==> src/rtl/keypad_entry_ctrl.sv <==
// Keypad entry controller: debounces scanner key codes, then edits a 4-digit BCD
// entry buffer (digits, '*' clear, 'A' backspace, '#' submit).
module keypad_entry_ctrl #(
  parameter int unsigned STABLE_CYCLES = 4
) (
  input  logic        clk,
  input  logic        rst_n,
  input  logic [4:0]  key_code,
  output logic        key_strobe,
  output logic [4:0]  last_key,
  output logic [15:0] digits,
  output logic [2:0]  digit_count,
  output logic        entry_valid,
  output logic [15:0] entry_code,
  output logic        error,
  output logic [1:0]  dbg_state
);

  typedef enum logic [1:0] {
    IDLE       = 2'd0,
    PRESS_DB   = 2'd1,
    HELD       = 2'd2,
    RELEASE_DB = 2'd3
  } state_t;

  localparam logic [3:0] STABLE    = 4'(STABLE_CYCLES);
  localparam logic [3:0] STABLE_M1 = 4'(STABLE_CYCLES - 1);

  localparam logic [4:0] KEY_NONE = 5'b11111;
  localparam logic [4:0] KEY_A    = 5'd10;
  localparam logic [4:0] KEY_B    = 5'd11;
  localparam logic [4:0] KEY_C    = 5'd12;
  localparam logic [4:0] KEY_D    = 5'd13;
  localparam logic [4:0] KEY_STAR = 5'b10000;
  localparam logic [4:0] KEY_ZERO = 5'b10001;
  localparam logic [4:0] KEY_HASH = 5'b10010;

  state_t     state, state_n;
  logic [4:0] cand, cand_n;
  logic [3:0] stab_cnt, stab_n;
  logic [3:0] rel_cnt, rel_n;
  logic       key_valid;
  logic       accept;
  logic [3:0] bcd;

  // Codes 0, 14, 15 and 19..30 carry no key and behave exactly like "none".
  assign key_valid = ((key_code >= 5'd1) && (key_code <= 5'd13)) ||
                     ((key_code >= 5'd16) && (key_code <= 5'd18));

  assign bcd       = (cand == KEY_ZERO) ? 4'd0 : cand[3:0];
  assign dbg_state = state;

  always_ff @(posedge clk) begin
    if (!rst_n) begin
      state    <= IDLE;
      cand     <= KEY_NONE;
      stab_cnt <= 4'd0;
      rel_cnt  <= 4'd0;
    end else begin
      state    <= state_n;
      cand     <= cand_n;
      stab_cnt <= stab_n;
      rel_cnt  <= rel_n;
    end
  end

  always_comb begin
    state_n = state;
    cand_n  = cand;
    stab_n  = stab_cnt;
    rel_n   = rel_cnt;
    accept  = 1'b0;
    case (state)
      IDLE: begin
        if (key_valid) begin
          cand_n  = key_code;
          stab_n  = 4'd1;
          state_n = PRESS_DB;
        end
      end
      PRESS_DB: begin
        if (!key_valid) begin
          stab_n  = 4'd0;
          state_n = IDLE;
        end else if (key_code == cand) begin
          // This sample is the STABLE_CYCLES-th identical one.
          if (stab_cnt >= STABLE_M1) begin
            accept  = 1'b1;
            stab_n  = STABLE;
            state_n = HELD;
          end else begin
            stab_n = stab_cnt + 4'd1;
          end
        end else begin
          cand_n = key_code;
          stab_n = 4'd1;
        end
      end
      HELD: begin
        if (!key_valid) begin
          rel_n   = 4'd1;
          state_n = RELEASE_DB;
        end
      end
      RELEASE_DB: begin
        if (key_valid) begin
          rel_n   = 4'd0;
          state_n = HELD;
        end else if (rel_cnt >= STABLE_M1) begin
          rel_n   = STABLE;
          stab_n  = 4'd0;
          state_n = IDLE;
        end else begin
          rel_n = rel_cnt + 4'd1;
        end
      end
      default: state_n = IDLE;
    endcase
  end

  // Entry buffer and output pulses, all registered off the accept decision.
  always_ff @(posedge clk) begin
    if (!rst_n) begin
      key_strobe  <= 1'b0;
      last_key    <= KEY_NONE;
      digits      <= 16'h0000;
      digit_count <= 3'd0;
      entry_valid <= 1'b0;
      entry_code  <= 16'h0000;
      error       <= 1'b0;
    end else begin
      key_strobe  <= 1'b0;
      entry_valid <= 1'b0;
      error       <= 1'b0;
      if (accept) begin
        key_strobe <= 1'b1;
        last_key   <= cand;
        case (cand)
          KEY_STAR: begin
            digits      <= 16'h0000;
            digit_count <= 3'd0;
          end
          KEY_HASH: begin
            if (digit_count == 3'd4) begin
              entry_valid <= 1'b1;
              entry_code  <= digits;
              digits      <= 16'h0000;
              digit_count <= 3'd0;
            end else begin
              error <= 1'b1;
            end
          end
          KEY_A: begin
            if (digit_count != 3'd0) begin
              digits      <= {4'h0, digits[15:4]};
              digit_count <= digit_count - 3'd1;
            end else begin
              error <= 1'b1;
            end
          end
          KEY_B, KEY_C, KEY_D: begin
          end
          default: begin
            if (digit_count < 3'd4) begin
              digits      <= {digits[11:0], bcd};
              digit_count <= digit_count + 3'd1;
            end else begin
              error <= 1'b1;
            end
          end
        endcase
      end
    end
  end

endmodule

==> config.mk <==
export PLATFORM = asap7
export DESIGN_NAME = keypad_entry_ctrl
export DESIGN_NICKNAME = d
export VERILOG_FILES = /design/src/rtl/keypad_entry_ctrl.sv
export SDC_FILE = /design/constraint.sdc
export NUM_CORES = 1
export LEC_CHECK = 0
export BUFFER_PORTS_ARGS = -buffer_cell BUFx2_ASAP7_75t_R
export CAP_MARGIN = 20
export CORE_UTILIZATION = 58
export CORNER = WC
export DETAILED_ROUTE_END_ITERATION = 8
export HOLD_SLACK_MARGIN = 12.0
export PLACE_DENSITY = 0.88
export SYNTH_ARGS = -nofsm -noshare
export SYNTH_HDL_FRONTEND = slang
export SYNTH_SLANG_ARGS = --single-unit
==> constraint.sdc <==
# times in ps, capacitances in fF
create_clock -name clk -period 660 [get_ports clk]
set_input_delay 0 -clock clk [delete_from_list [all_inputs] [get_ports clk]]
set_output_delay 0 -clock clk [all_outputs]
set_load 0.5 [all_outputs]
==> asap7_excerpts/config.mk <==
# From asap7/config.mk (excerpt)
# The design's config.mk overrides what is set with ?=.
export DONT_USE_CELLS          = *x1p*_ASAP7* *xp*_ASAP7*
export DONT_USE_CELLS          += SDF* ICG*
export IO_PLACER_H             ?= M4
export IO_PLACER_V             ?= M5
export PLACE_DENSITY ?= 0.60
export MIN_ROUTING_LAYER       ?= M2
export MIN_CLK_ROUTING_LAYER   ?= M4
export MAX_ROUTING_LAYER       ?= M7
==> asap7_excerpts/tech.lef <==
# From asap7/lef/asap7_tech_1x_201209.lef (excerpt)
LAYER M1
  TYPE ROUTING ;
  DIRECTION VERTICAL ;
  PITCH 0.036 ;
  WIDTH 0.018 ;
END M1
LAYER M2
  TYPE ROUTING ;
  DIRECTION HORIZONTAL ;
  WIDTH 0.018 ;
  PITCH 0.045 0.036 ;
END M2
LAYER M3
  TYPE ROUTING ;
  DIRECTION VERTICAL ;
  PITCH 0.036 ;
  WIDTH 0.018 ;
END M3
LAYER M4
  TYPE ROUTING ;
  DIRECTION HORIZONTAL ;
  PITCH 0.048 ;
  WIDTH 0.024 ;
END M4
LAYER M5
  TYPE ROUTING ;
  DIRECTION VERTICAL ;
  PITCH 0.048 ;
  WIDTH 0.024 ;
END M5
LAYER M6
  TYPE ROUTING ;
  DIRECTION HORIZONTAL ;
  PITCH 0.064 ;
  WIDTH 0.032 ;
END M6
LAYER M7
  TYPE ROUTING ;
  DIRECTION VERTICAL ;
  PITCH 0.064 ;
  WIDTH 0.032 ;
  TYPE ROUTING ;
  DIRECTION VERTICAL ;
END M7
# From asap7/lef/asap7sc7p5t_28_R_1x_220121a.lef (excerpt)
SITE asap7sc7p5t
  CLASS CORE ;
  SIZE 0.054 BY 0.270 ;
END asap7sc7p5t
==> asap7_excerpts/setRC.tcl <==
# From asap7/setRC.tcl (excerpt)
# kohm/um and fF/um, for estimates until the routed wires are extracted.
set_layer_rc -layer M2 -resistance 4.62311E-02 -capacitance 1.84542E-01
set_layer_rc -layer M3 -resistance 3.63251E-02 -capacitance 1.53955E-01
set_layer_rc -layer M4 -resistance 2.03083E-02 -capacitance 1.89434E-01
set_layer_rc -layer M5 -resistance 1.93005E-02 -capacitance 1.71593E-01
set_layer_rc -layer M6 -resistance 1.18619E-02 -capacitance 1.76146E-01
set_layer_rc -layer M7 -resistance 1.25311E-02 -capacitance 1.47030E-01
set_wire_rc -signal -resistance 3.23151E-02 -capacitance 1.73323E-01
set_wire_rc -clock -resistance 5.13971E-02 -capacitance 1.44549E-01
==> asap7_excerpts/cells.lib <==
/* Parts of the Liberty data used for synthesis and timing (excerpt, values as in the source).
   Cells: for some kinds of gate, the type with the most total area after synthesis (run 1). It also
   covers part of the worst setup path after layout (run 1). Some of that path's arcs have their
   delay table, in full. Of an arc's conditions, only those that set its delay on the path are kept.
   Units and nominal conditions, the same in each file, are given once. Everything else is left out.
   */
/* asap7/lib/NLDM/asap7sc7p5t_OA_RVT_SS_nldm_211120.lib.gz */
library (asap7sc7p5t_OA_RVT_SS_nldm_211120) {
  delay_model : table_lookup;
  capacitive_load_unit (1,ff);
  leakage_power_unit : "1pW";
  time_unit : "1ps";
  voltage_unit : "1V";
  nom_temperature : 100;
  nom_voltage : 0.63;
  operating_conditions (PVT_0P63V_100C) {
    process : 1;
    temperature : 100;
    voltage : 0.63;
  }
  lu_table_template (delay_template_7x7_x1) {
    variable_1 : input_net_transition;
    variable_2 : total_output_net_capacitance;
  }
  cell (OA211x2_ASAP7_75t_R) {
    area : 0.11664;
    leakage_power () {
      value : 2244.72;
    }
    pin (Y) {
      direction : output;
      function : "(A1 * B * C) + (A2 * B * C)";
      timing () {
        related_pin : "A2";
        timing_sense : positive_unate;
        timing_type : combinational;
        cell_rise (delay_template_7x7_x1) {
          index_1 ("5, 10, 20, 40, 80, 160, 320");
          index_2 ("1.44, 2.88, 5.76, 11.52, 23.04, 46.08, 92.16");
          values ( \
            "37.2844, 43.7591, 54.6589, 74.1348, 111.435, 185.298, 332.682", \
            "38.6386, 45.1171, 56.013, 75.4973, 112.799, 186.667, 334.032", \
            "41.541, 48.0157, 58.9054, 78.4, 115.705, 189.584, 336.954", \
            "47.8231, 54.2805, 65.1626, 84.6515, 121.968, 195.848, 343.224", \
            "58.3375, 64.9339, 75.8598, 95.3524, 132.721, 206.547, 353.871", \
            "72.3161, 79.0523, 90.2397, 109.89, 147.56, 221.516, 368.843", \
            "91.0032, 98.3797, 109.835, 129.669, 167.146, 241.379, 388.786" \
          );
        }
      }
    }
    pin (A1) {
      direction : input;
      capacitance : 0.452518;
    }
    pin (A2) {
      direction : input;
      capacitance : 0.481403;
    }
    pin (B) {
      direction : input;
      capacitance : 0.364942;
    }
    pin (C) {
      direction : input;
      capacitance : 0.375156;
    }
  }
}
/* asap7/lib/NLDM/asap7sc7p5t_SEQ_RVT_SS_nldm_220123.lib */
library (asap7sc7p5t_SEQ_RVT_SS_nldm_220123) {
  cell (DFFHQNx1_ASAP7_75t_R) {
    area : 0.2916;
    leakage_power () {
      value : 3148.24;
    }
    pin (QN) {
      direction : output;
      function : "IQN";
    }
    pin (CLK) {
      direction : input;
      capacitance : 0.446638;
    }
    pin (D) {
      direction : input;
      capacitance : 0.524726;
    }
    ff (IQN,IQNN) {
      clocked_on : "CLK";
      next_state : "!D";
    }
  }
}
/* asap7/lib/NLDM/asap7sc7p5t_SIMPLE_RVT_SS_nldm_211120.lib.gz */
library (asap7sc7p5t_SIMPLE_RVT_SS_nldm_211120) {
  lu_table_template (delay_template_7x7_x1) {
    variable_1 : input_net_transition;
    variable_2 : total_output_net_capacitance;
  }
  cell (NAND2x1_ASAP7_75t_R) {
    area : 0.08748;
    leakage_power () {
      value : 1019.9;
    }
    pin (Y) {
      direction : output;
      function : "(!A) + (!B)";
    }
    pin (A) {
      direction : input;
      capacitance : 0.924899;
    }
    pin (B) {
      direction : input;
      capacitance : 0.924444;
    }
  }
  cell (XNOR2x2_ASAP7_75t_R) {
    area : 0.16038;
    pin (Y) {
      direction : output;
      function : "(A * B) + (!A * !B)";
      timing () {
        related_pin : "B";
        timing_sense : negative_unate;
        timing_type : combinational;
        when : "!A";
        cell_fall (delay_template_7x7_x1) {
          index_1 ("5, 10, 20, 40, 80, 160, 320");
          index_2 ("1.44, 2.88, 5.76, 11.52, 23.04, 46.08, 92.16");
          values ( \
            "51.3078, 56.915, 65.9731, 81.4372, 110.101, 166.17, 277.841", \
            "52.9318, 58.5412, 67.5719, 83.0683, 111.733, 167.797, 279.48", \
            "55.9515, 61.5495, 70.5937, 86.0931, 114.759, 170.833, 282.501", \
            "61.3654, 66.9726, 76.0082, 91.496, 120.165, 176.244, 287.913", \
            "69.093, 74.6678, 83.7015, 99.2027, 127.833, 183.915, 295.574", \
            "80.7825, 86.3606, 95.3609, 110.77, 139.363, 195.42, 307.062", \
            "97.6364, 103.203, 112.251, 127.734, 156.332, 212.305, 323.952" \
          );
        }
      }
    }
    pin (A) {
      direction : input;
      capacitance : 0.902191;
    }
    pin (B) {
      direction : input;
      capacitance : 0.858791;
    }
  }
}
Use of the excerpt's cells after synthesis (run 1)
cells by type
  cell type         number  area of all instances (um^2)
  DFFHQNx1          56      16.330
  NAND2x1           46      4.024
  OA211x2           34      3.966
  XNOR2x2           4       0.642
  other types (29)  236     20.427
  total             376     45.388

Cell delays on the worst setup path of the routed design (run 1)
With extracted wires. A load is pins plus wire; the timer also models wire resistance, so a delay can differ from the table's value at that load.

start of the path
  kind = flip-flop to flip-flop
  clock arrival at the launching flip-flop = 89.9 ps

arcs
  cell type  pins     transitions  wire delay to the input (ps)  slew at the input (ps)  fanout  load (fF)  cell delay (ps)  output arrival (ps)
  DFFHQNx1   CLK->QN  rise->rise   0.0                           77.9                    10      7.28       141.8            231.6
  XNOR2x2    B->Y     rise->fall   1.1                           122.0                   1       0.96       73.3             306.1
  AOI221x1   C->Y     fall->rise   0.1                           18.1                    3       2.96       43.4             349.6
  AND2x4     A->Y     rise->rise   0.2                           86.7                    16      10.95      58.9             408.6
  AND3x2     A->Y     rise->rise   0.7                           48.7                    32      25.41      130.2            539.5
  OA211x2    A2->Y    rise->rise   9.4                           204.1                   1       0.66       73.7             622.6

at the end point
  data arrival time = 622.7 ps
  required time = 730.4 ps
  setup slack = 107.7 ps

==> out/metrics.yaml, run 1 <==
fp.coreArea_um2: 76.05
status: "finished, final reports clean"
dr.first_iter.drc_count: 104
cts_setup_buffers: 0
start_util: 0.5968
grt_max_degree: 49
clk_pin_slew_worst_paths_ps: 78
port_buffers: 51
dp_cells: 438
final_common_cell: "BUFx2"
die_x_um: 10.85
critPathSlowestCell: "DFFHQNx1"
nets: 399
grt_pass1_wl_mm: 1.263
netlist_area_um2: 45.39
cts_max_path_buffers: 2
grt.overflow.total: 0
finalWirelength_um: 769
critPathMaxFanout: 32
finalCoreUtilization: 0.6386
route.detailed.drc: 0
synth_compound_area_frac: 0.2515
core.rowCount: 32
crit_path_end_kind: "flip-flop"
clkPwrFrac: 0.338
seqPwrFrac: 0.554
final_cell_mix: "67 x BUFx2, 56 x INVx1, 56 x DFFHQNx1"
relSlewSlack: 0.2628
p_int_uw: 112.3
grt_setup_unrepaired: "false"
die_area_um2: 117.6
crit_chain: "XNOR2x2 > AOI221x1 > AND2x4 > AND3x2 > OA211x2"
start_kind: "flip-flop"
dpl.hpwl_um: 567.3
synth_top_area_frac: 0.3598
tns_ps: 0
min_period_ps: 552.3
grt_usage: 0.07937
p_sw_frac: 0.2488
timing.critical_path.from: "cand[3]"
crit-reg2reg-launch: "cand[3]"
cp.required_ps: 730
clock_latency_ps: 93
vias_per_cell: 6.691
synth_comb_area_leader: "compound AO/OA/AOI/OAI gates"
grt_pass1_vias: 2810
final-setup-viol-count: 0
fin_skew_ps: 11.17
synth_area_leaders: "DFFHQNx1 36%, NAND2x1 8.9%, OA211x2 8.7%, INVx1 5.4%, BUFx2 5.3%"
wl_per_cell_um: 1.683
htreeDepth: 2
ir_drop_v: 0.001402
power.density_nw_per_um2: 3095
postRouteAntennaNets: 0
crit_type: "flip-flop to flip-flop"
yosys.area.top_type: "DFFHQNx1"
worstPathArrival_ps: 623
yosysSeqAreaShare: 0.3598
final_max_slew_viol_count: 0
place.gp.congestion: 0.5119
stdcell_count: 457
hold_viol_final: 0
drive_gt1_frac: 0.3893
cts_buffers: 5
comb_power_share: 0.108
syn_nets: 383
worst_pin_slew_ps: 235.9
area_growth_pct: 7.002
cts_root_buf: "BUFx2"
worstHoldStart: "rst_n"
syn_inst: 376
holdWs_ps: 29.94
leakagePower_uw: 0.6584
fin_crit_sh: 0.8368
cts_sinks: 56
max_freq_mhz: 1811
n_antenna_cell: 0
via_count: 3058
cts_tree: "built"
hold_path_class: "input port to flip-flop"
p_switching_uw: 37.39
drtPass1Iterations: 5
slowest_delay_ps: 142
drv_cap: 0
synthAdderAreaFrac: 0
syn_avg_cell_area_um2: 0.1207
synth_xor_area_frac: 0.02120
ios: 52
ys_types: 33
ys_ff_latch: 56
fp.dieH_um: 10.85
yosys_warnings: 1
synthSimpleGateAreaFrac: 0.2117
stage by stage:
| stage | cell area, um2 | setup slack [ps] | power (uW) |
|---|---|---|---|
| 3_5_place_dp | 46.44 | 125.8 | 101.6 |
| 6_report | 48.57 | 107.7 | 150.3 |
| 2_1_floorplan | 45.39 | 183.0 | 100.3 |
| 5_1_grt | 48.57 | 91.19 | 153.9 |
| 3_3_place_gp | 46.44 | 133.5 | 101.4 |
| 4_1_cts | 48.57 | 111.3 | 150.2 |
Yosys cell counts:
| master | instances |
|---|---|
| AND2x2 | 15 |
| AND2x4 | 1 |
| AND3x1 | 12 |
| AND3x2 | 1 |
| AND4x1 | 5 |
| AO211x2 | 1 |
| AO21x1 | 24 |
| AO31x2 | 1 |
| AO32x1 | 3 |
| AOI211x1 | 2 |
| AOI21x1 | 8 |
| AOI221x1 | 1 |
| BUFx12f | 1 |
| BUFx2 | 33 |
| BUFx3 | 16 |
| BUFx4f | 1 |
| BUFx6f | 3 |
| DFFHQNx1 | 56 |
| INVx1 | 56 |
| NAND2x1 | 46 |
| NAND3x1 | 1 |
| NOR2x1 | 4 |
| OA211x2 | 34 |
| OA21x2 | 9 |
| OA221x2 | 1 |
| OA22x2 | 9 |
| OAI21x1 | 5 |
| OR2x2 | 4 |
| OR3x1 | 12 |
| OR4x1 | 2 |
| OR5x1 | 3 |
| XNOR2x2 | 4 |
| XOR2x2 | 2 |
critical path: cells and delay by family (launching register included):
kind	cells	cell delay [ps]
flops	1	142
xor+xnor	1	73
compound gates	2	117
simple gates	2	189
sequential cells by signal (all words and copies together), names as in the netlist:
register	flops
stab_cnt	3
cand	5
digit_count	3
dbg_state	2
rel_cnt	3
last_key	5
digits	16
entry_code	16
key_strobe	1
error	1
entry_valid	1
final timing paths:
kind	endpoint	slack [ps]	cells after the start
setup / recovery	entry_code[10]	108	5
hold / removal	last_key[0]	30	3
hold reg to reg	last_key[0]	94	2
setup reg to reg	entry_code[10]	108	5
final cells by class:
cell class	instances	area (um2)
clock inverters	1	0.3208
inverters	56	2.449
multi-input cells	210	21.99
clock buffers	7	1.006
well taps	64	1.866
fillers	394	27.48
repair buffers	63	4.607
flip-flops and latches	56	16.33
timing repair:
action                    in CTS  in global routing
hold buffers                  11                  0
hold endpoints to repair      14                  0
gates resized for setup        0                  0
kinds of logic after synthesis:
kind of cell | count (synthesis)
buffers and inverters | 110
xor gates and xnor gates | 6
and+or+nand+nor | 106
AOI/OAI and AO/OA | 98
DFF | 56
routing by layer:
metal,share of wire,wire [um],up-vias,GRT usage
M7,0,0,-,0
M6,0,0,0,0
M5,0.038,29,0,0.02674
M4,0.10,79,34,0.02407
M3,0.47,361,193,0.1512
M2,0.39,299,1578,0.1861
M1,-,-,1253,-
power groups by stage:
stage | Clock (uW) | Sequential (uW) | Combinational, uW
5_1_grt | 53.3 | 83.5 | 17.0
6_report | 50.8 | 83.3 | 16.3
3_5_place_dp | 0 | 86.4 | 15.2
3_3_place_gp | 0 | 86.3 | 15.1
2_1_floorplan | 0 | 85.0 | 15.4
4_1_cts | 50.8 | 83.2 | 16.1
No activity file was read; power rests on OpenSTA's default activity.
==> run 2: changes to the inputs <==
Settings changed: CORE_UTILIZATION 58 to 52, PLACE_DENSITY 0.88 to 0.84.
Clock period 660 ps to 500 ps, I/O delays scaled along.
==> out/metrics.yaml, run 2 (synthesis gave the netlist of run 1 again) <==
cp.required_ps: 570  # -161 ps
rr_worst_depth: 6  # +1
critPathMaxFanout: 12  # -63%
grt_pass1_vias: 3040  # +8.2%
final_cell_mix: "84 x BUFx2, 56 x INVx1, 56 x DFFHQNx1"
largest_registers: "digits: 16 flops, entry_code: 16 flops"
ir_drop_v: 0.001346  # -4.0%
cts_root_buf: "BUFx2"
clk_pin_slew_worst_paths_ps: 86  # +8 ps
finalWirelength_um: 818  # +6.4%
worstPathArrival_ps: 562  # -61 ps
n_antenna_cell: 0  # unchanged
relSlewSlack: 0.4758  # +0.2131
worst_pin_slew_ps: 167.7  # -68.18 ps
fp.dieH_um: 11.34  # +4.6%
grt_usage: 0.08010  # +0.0007323
leakagePower_uw: 0.6918  # +5.1%
crit_type: "flip-flop to flip-flop"
clock_latency_ps: 94  # about the same
vias_per_cell: 6.603  # -1.3%
fp.coreArea_um2: 85.26  # +12%
via_count: 3163  # +3.4%
final_common_cell: "BUFx2"
power.density_nw_per_um2: 3937  # +27%
fin_skew_ps: 11.01  # -0.1592 ps
final-setup-viol-count: 0  # unchanged
htreeDepth: 2  # unchanged
port_buffers: 51  # unchanged
drtPass1Iterations: 2  # -3
hold_path_class: "input port to flip-flop"
crit_path_end_kind: "flip-flop"
dr.first_iter.drc_count: 119  # +14%
final_area_um2: 50.04  # +3.0%
cts_tree: "built"
holdPathStages: 3  # unchanged
drt-m2-wl_um: 303  # +1.3%
final_max_slew_viol_count: 0  # unchanged
wl_m3_um: 414  # +15%
core.rowCount: 34  # +6.3%
start_util: 0.5323  # -0.06450
grt_setup_unrepaired: "false"
max_freq_mhz: 2032  # +12%
grt_max_degree: 40  # -18%
placed_cell_area_um2: 47.90  # +3.1%
grt_pass1_wl_mm: 1.334  # +5.6%
tns_ps: 0  # unchanged
wl_per_cell_um: 1.708  # +1.5%
nets: 417  # +4.5%
area_growth_pct: 10.25
grt.overflow.total: 0  # unchanged
drv_cap: 0  # unchanged
seqCellArea_um2: 16.33  # unchanged
finalCoreUtilization: 0.5869  # -0.05174
route.detailed.drc: 0  # unchanged
cts_sinks: 56  # unchanged
status: "finished, final reports clean"
start_kind: "flip-flop"
dr_wl_m4_um: 72  # -8.9%
dpl.hpwl_um: 619.8  # +9.3%
ios: 52  # unchanged
die_area_um2: 128.6  # +9.4%
place.gp.congestion: 0.5490  # +7.2%
die_x_um: 11.34  # +4.6%
min_period_ps: 492.1  # -60.24 ps
postRouteAntennaNets: 0  # unchanged
fin_crit_sh: 0.9841  # +0.1473
multi_input_area_um2: 22.00  # about the same
hold_viol_final: 0  # unchanged
drive_gt1_frac: 0.4185  # +0.02918
nFillCells: 430  # +9.1%
cts_max_path_buffers: 2  # unchanged
cts_buffers: 5  # unchanged
[run 2: layout make-up]
| type | count | share of cell area |
|---|---|---|
| inverters | 56 | 0.04895 |
| repair buffers | 81 | 0.1203 |
| clock buffers | 6 | 0.01603 |
| flip-flops and latches | 56 | 0.3263 |
| multi-input cells | 210 | 0.4397 |
| clock inverters | 2 | 0.009033 |
| well taps | 68 | 0.03963 |
[run 2: through the flow]
step,hold WS (ps),total power (uW),setup slack (ps),instances
global placement,82.03,135.4,22.68,459
CTS,13.86,197.0,2.497,479
floorplan,46.61,132.2,23.01,376
finish,15.15,197.0,7.950,479
global route,14.21,201.7,1.159,479
detailed placement,82.13,135.8,15.97,459
[run 2: what timing repair did]
action / 4_1_cts / 5_1_grt
setup endpoints to repair: 1 / 5
gates cloned: 0 / 0
setup buffers: 1 / 0
hold buffers: 11 / 0
gates resized for setup: 0 / 1
endpoints found under the hold margin: 10 / 0
[run 2: final timing paths]
kind	slack (ps)	end	from
worst min-delay path	15	stab_cnt[0]	rst_n
worst max register to register	8	digits[12]	cand[2]
worst max-delay path	8	digits[12]	cand[2]
worst min register to register	95	last_key[3]	last_key[3]
[run 2: critical path: stages (launching register included)]
cell and delay, ps:
DFFHQNx1 124, AND2x2 60, AO32x1 50, AOI211x1 31, OR5x2 122, OR3x1 59, AOI21x1 20
[run 2: routing by layer]
metal	part of all wire	vias up	track usage
M5	0.034	0	0.02598
M2	0.37	1672	0.1699
M7	0	-	0
M4	0.088	36	0.02570
M1	-	1289	-
M6	0	0	0
M3	0.51	166	0.1676
[run 2: report_power, final]
| group | internal, uW | total (uW) | switching (uW) |
|---|---|---|---|
| registers | 106 | 109 | 2.21 |
| clock network | 27.0 | 63.6 | 36.6 |
| logic | 11.2 | 24.5 | 12.9 |
| total | 145 | 197 | 51.7 |
==> run 3: changes to the inputs <==
==> constraint.sdc (replaced) <==
# times in ps, capacitances in fF
create_clock -name clk -period 500 [get_ports clk]
set_input_delay 0 -clock clk [delete_from_list [all_inputs] [get_ports clk]]
set_output_delay 0 -clock clk [all_outputs]
set_load 10 [all_outputs]
==> out/metrics.yaml, run 3 (synthesis gave the netlist of run 1 again) <==
status: "finished, final reports clean"
n_antenna_cell: 0  # unchanged
dr_wl_m4_um: 88  # +22%
power.density_nw_per_um2: 3968  # +0.78%
place.gp.congestion: 0.5477  # -0.24%
min_period_ps: 480.1  # -11.97 ps
finalWirelength_um: 819  # +0.12%
largest_registers: "digits: 16 flops, entry_code: 16 flops"
fin_skew_ps: 12.50  # +1.495 ps
dr.first_iter.drc_count: 90  # -24%
final-setup-viol-count: 0  # unchanged
die_x_um: 11.34  # unchanged
drtPass1Iterations: 4  # +2
wl_m3_um: 398  # -3.9%
die_area_um2: 128.6  # unchanged
wl_per_cell_um: 1.710  # +0.12%
area_growth_pct: 10.21  # about the same
postRouteAntennaNets: 0  # unchanged
max_freq_mhz: 2083  # +2.5%
multi_input_area_um2: 22.00  # unchanged
hold_path_class: "input port to flip-flop"
drt-m2-wl_um: 305  # +0.66%
rr_endpoint: "digits[7]"
grt_usage: 0.08000  # -0.0001039
leakagePower_uw: 0.6921  # about the same
port_buffers: 51  # unchanged
drv_cap: 0  # unchanged
crit_type: "flip-flop to flip-flop"
route.detailed.drc: 0  # unchanged
critPathMaxFanout: 15  # +3
fin_crit_sh: 0.9602  # -0.02394
hold_viol_final: 0  # unchanged
dpl.hpwl_um: 622  # +0.35%
reg2reg_slack_ps: 20  # +12 ps
finalWorstSetupSlack_ps: 19.92  # +11.97 ps
ir_drop_v: 0.001875  # +39%
cts_tree: "built"
htreeDepth: 2  # unchanged
nets: 417  # unchanged
relSlewSlack: 0.2759  # -0.1999
grt.overflow.total: 0  # unchanged
fp.dieH_um: 11.34  # unchanged
start_kind: "flip-flop"
clock_latency_ps: 95  # about the same
grt_pass1_vias: 2956  # -2.8%
cp.required_ps: 573  # +3 ps
drive_gt1_frac: 0.4209  # +0.002433
crit-reg2reg-launch: "cand[4]"
clk_pin_slew_worst_paths_ps: 89  # +4 ps
grt_max_degree: 49  # +23%
tns_ps: 0  # unchanged
via_count: 3148  # -0.47%
cts_root_buf: "BUFx2"
seqCellArea_um2: 16.33  # unchanged
final_common_cell: "BUFx2"
cts_max_path_buffers: 2  # unchanged
finalCoreUtilization: 0.5867  # about the same
cts_sinks: 56  # unchanged
crit_end: "digits[7]"
grt_pass1_wl_mm: 1.340  # +0.45%
cts_buffers: 5  # unchanged
preCtsSetupSlack_ps: 12.31  # -3.661 ps
timing.critical_path.from: "cand[4]"
fp.coreArea_um2: 85.26  # unchanged
final_cell_mix: "84 x BUFx2, 56 x DFFHQNx1, 55 x INVx1"
ios: 52  # unchanged
worstPathArrival_ps: 553  # -9 ps
final_area_um2: 50.02  # about the same
grt_setup_unrepaired: "false"
start_util: 0.5323  # unchanged
worst_pin_slew_ps: 231.7  # +63.97 ps
core.rowCount: 34  # unchanged
vias_per_cell: 6.572  # -0.47%
crit_path_end_kind: "flip-flop"
nFillCells: 456  # +6.0%
report.power.total_uw: 198.5  # +0.75%
final_max_slew_viol_count: 0  # unchanged
placed_cell_area_um2: 47.81  # -0.18%
rr_worst_depth: 7  # +1
-- run 3: cell types whose count changed in the layout (fill, tap and decap cells not counted) --
cell,previous run,this run
BUFx3,0,1
BUFx5,1,0
INVx2,0,1
INVx1,56,55
-- run 3: what timing repair did --
item / CTS / global route
hold endpoints to repair: 15 / 0
hold buffers: 11 / 0
resized for setup: 0 / 1
pin swaps: 0 / 1
setup buffers: 2 / 0
setup endpoints to repair: 4 / 4
-- run 3: final cells by class --
| class | count | area share |
|---|---|---|
| Multi-Input combinational cell | 210 | 0.4398 |
| Tap cell | 68 | 0.03964 |
| Clock buffer | 6 | 0.01603 |
| Timing Repair Buffer | 81 | 0.1198 |
| Sequential cell | 56 | 0.3264 |
| Clock inverter | 2 | 0.009035 |
| Inverter | 56 | 0.04926 |
-- run 3: critical path, stage by stage, from the launching register on --
cell and delay, ps:
DFFHQNx1 115, INVx1 38, BUFx2 47, AO31x2 39, AO211x2 33, AND4x1 69
BUFx3 65, OA211x2 52
-- run 3: worst min-delay path by stage --
stage	from	end	slack, ps	depth (start not counted)
6_report	rst_n	last_key[3]	19	3
3_5_place_dp	key_code[3]	cand[3]	83	3
3_3_place_gp	key_code[3]	cand[3]	82	3
5_1_grt	rst_n	last_key[3]	19	3
4_1_cts	rst_n	last_key[3]	17	3
2_1_floorplan	key_code[1]	cand[1]	47	2
-- run 3: metrics by stage --
stage                     hold WS [ps]  cells
after floorplan                  46.61    376
after global placement           81.71    458
after detailed placement         82.83    458
after CTS                        17.16    479
after global routing             19.40    479
final                            18.74    479
-- run 3: report_power, final --
group | switching [uW] | internal (uW) | total (uW)
clock | 37.1 | 27.0 | 64.1
sequential | 2.26 | 107 | 109
combinational | 13.9 | 11.1 | 25.4
total | 53.2 | 145 | 198
-- run 3: per-layer routing --
| layer | share of wire | GRT usage | vias up |
|---|---|---|---|
| M7 | 0 | 0 | - |
| M6 | 0 | 0 | 0 |
| M5 | 0.032 | 0.02298 | 0 |
| M4 | 0.11 | 0.02698 | 35 |
| M3 | 0.49 | 0.1644 | 177 |
| M2 | 0.37 | 0.1747 | 1647 |
| M1 | - | - | 1289 |
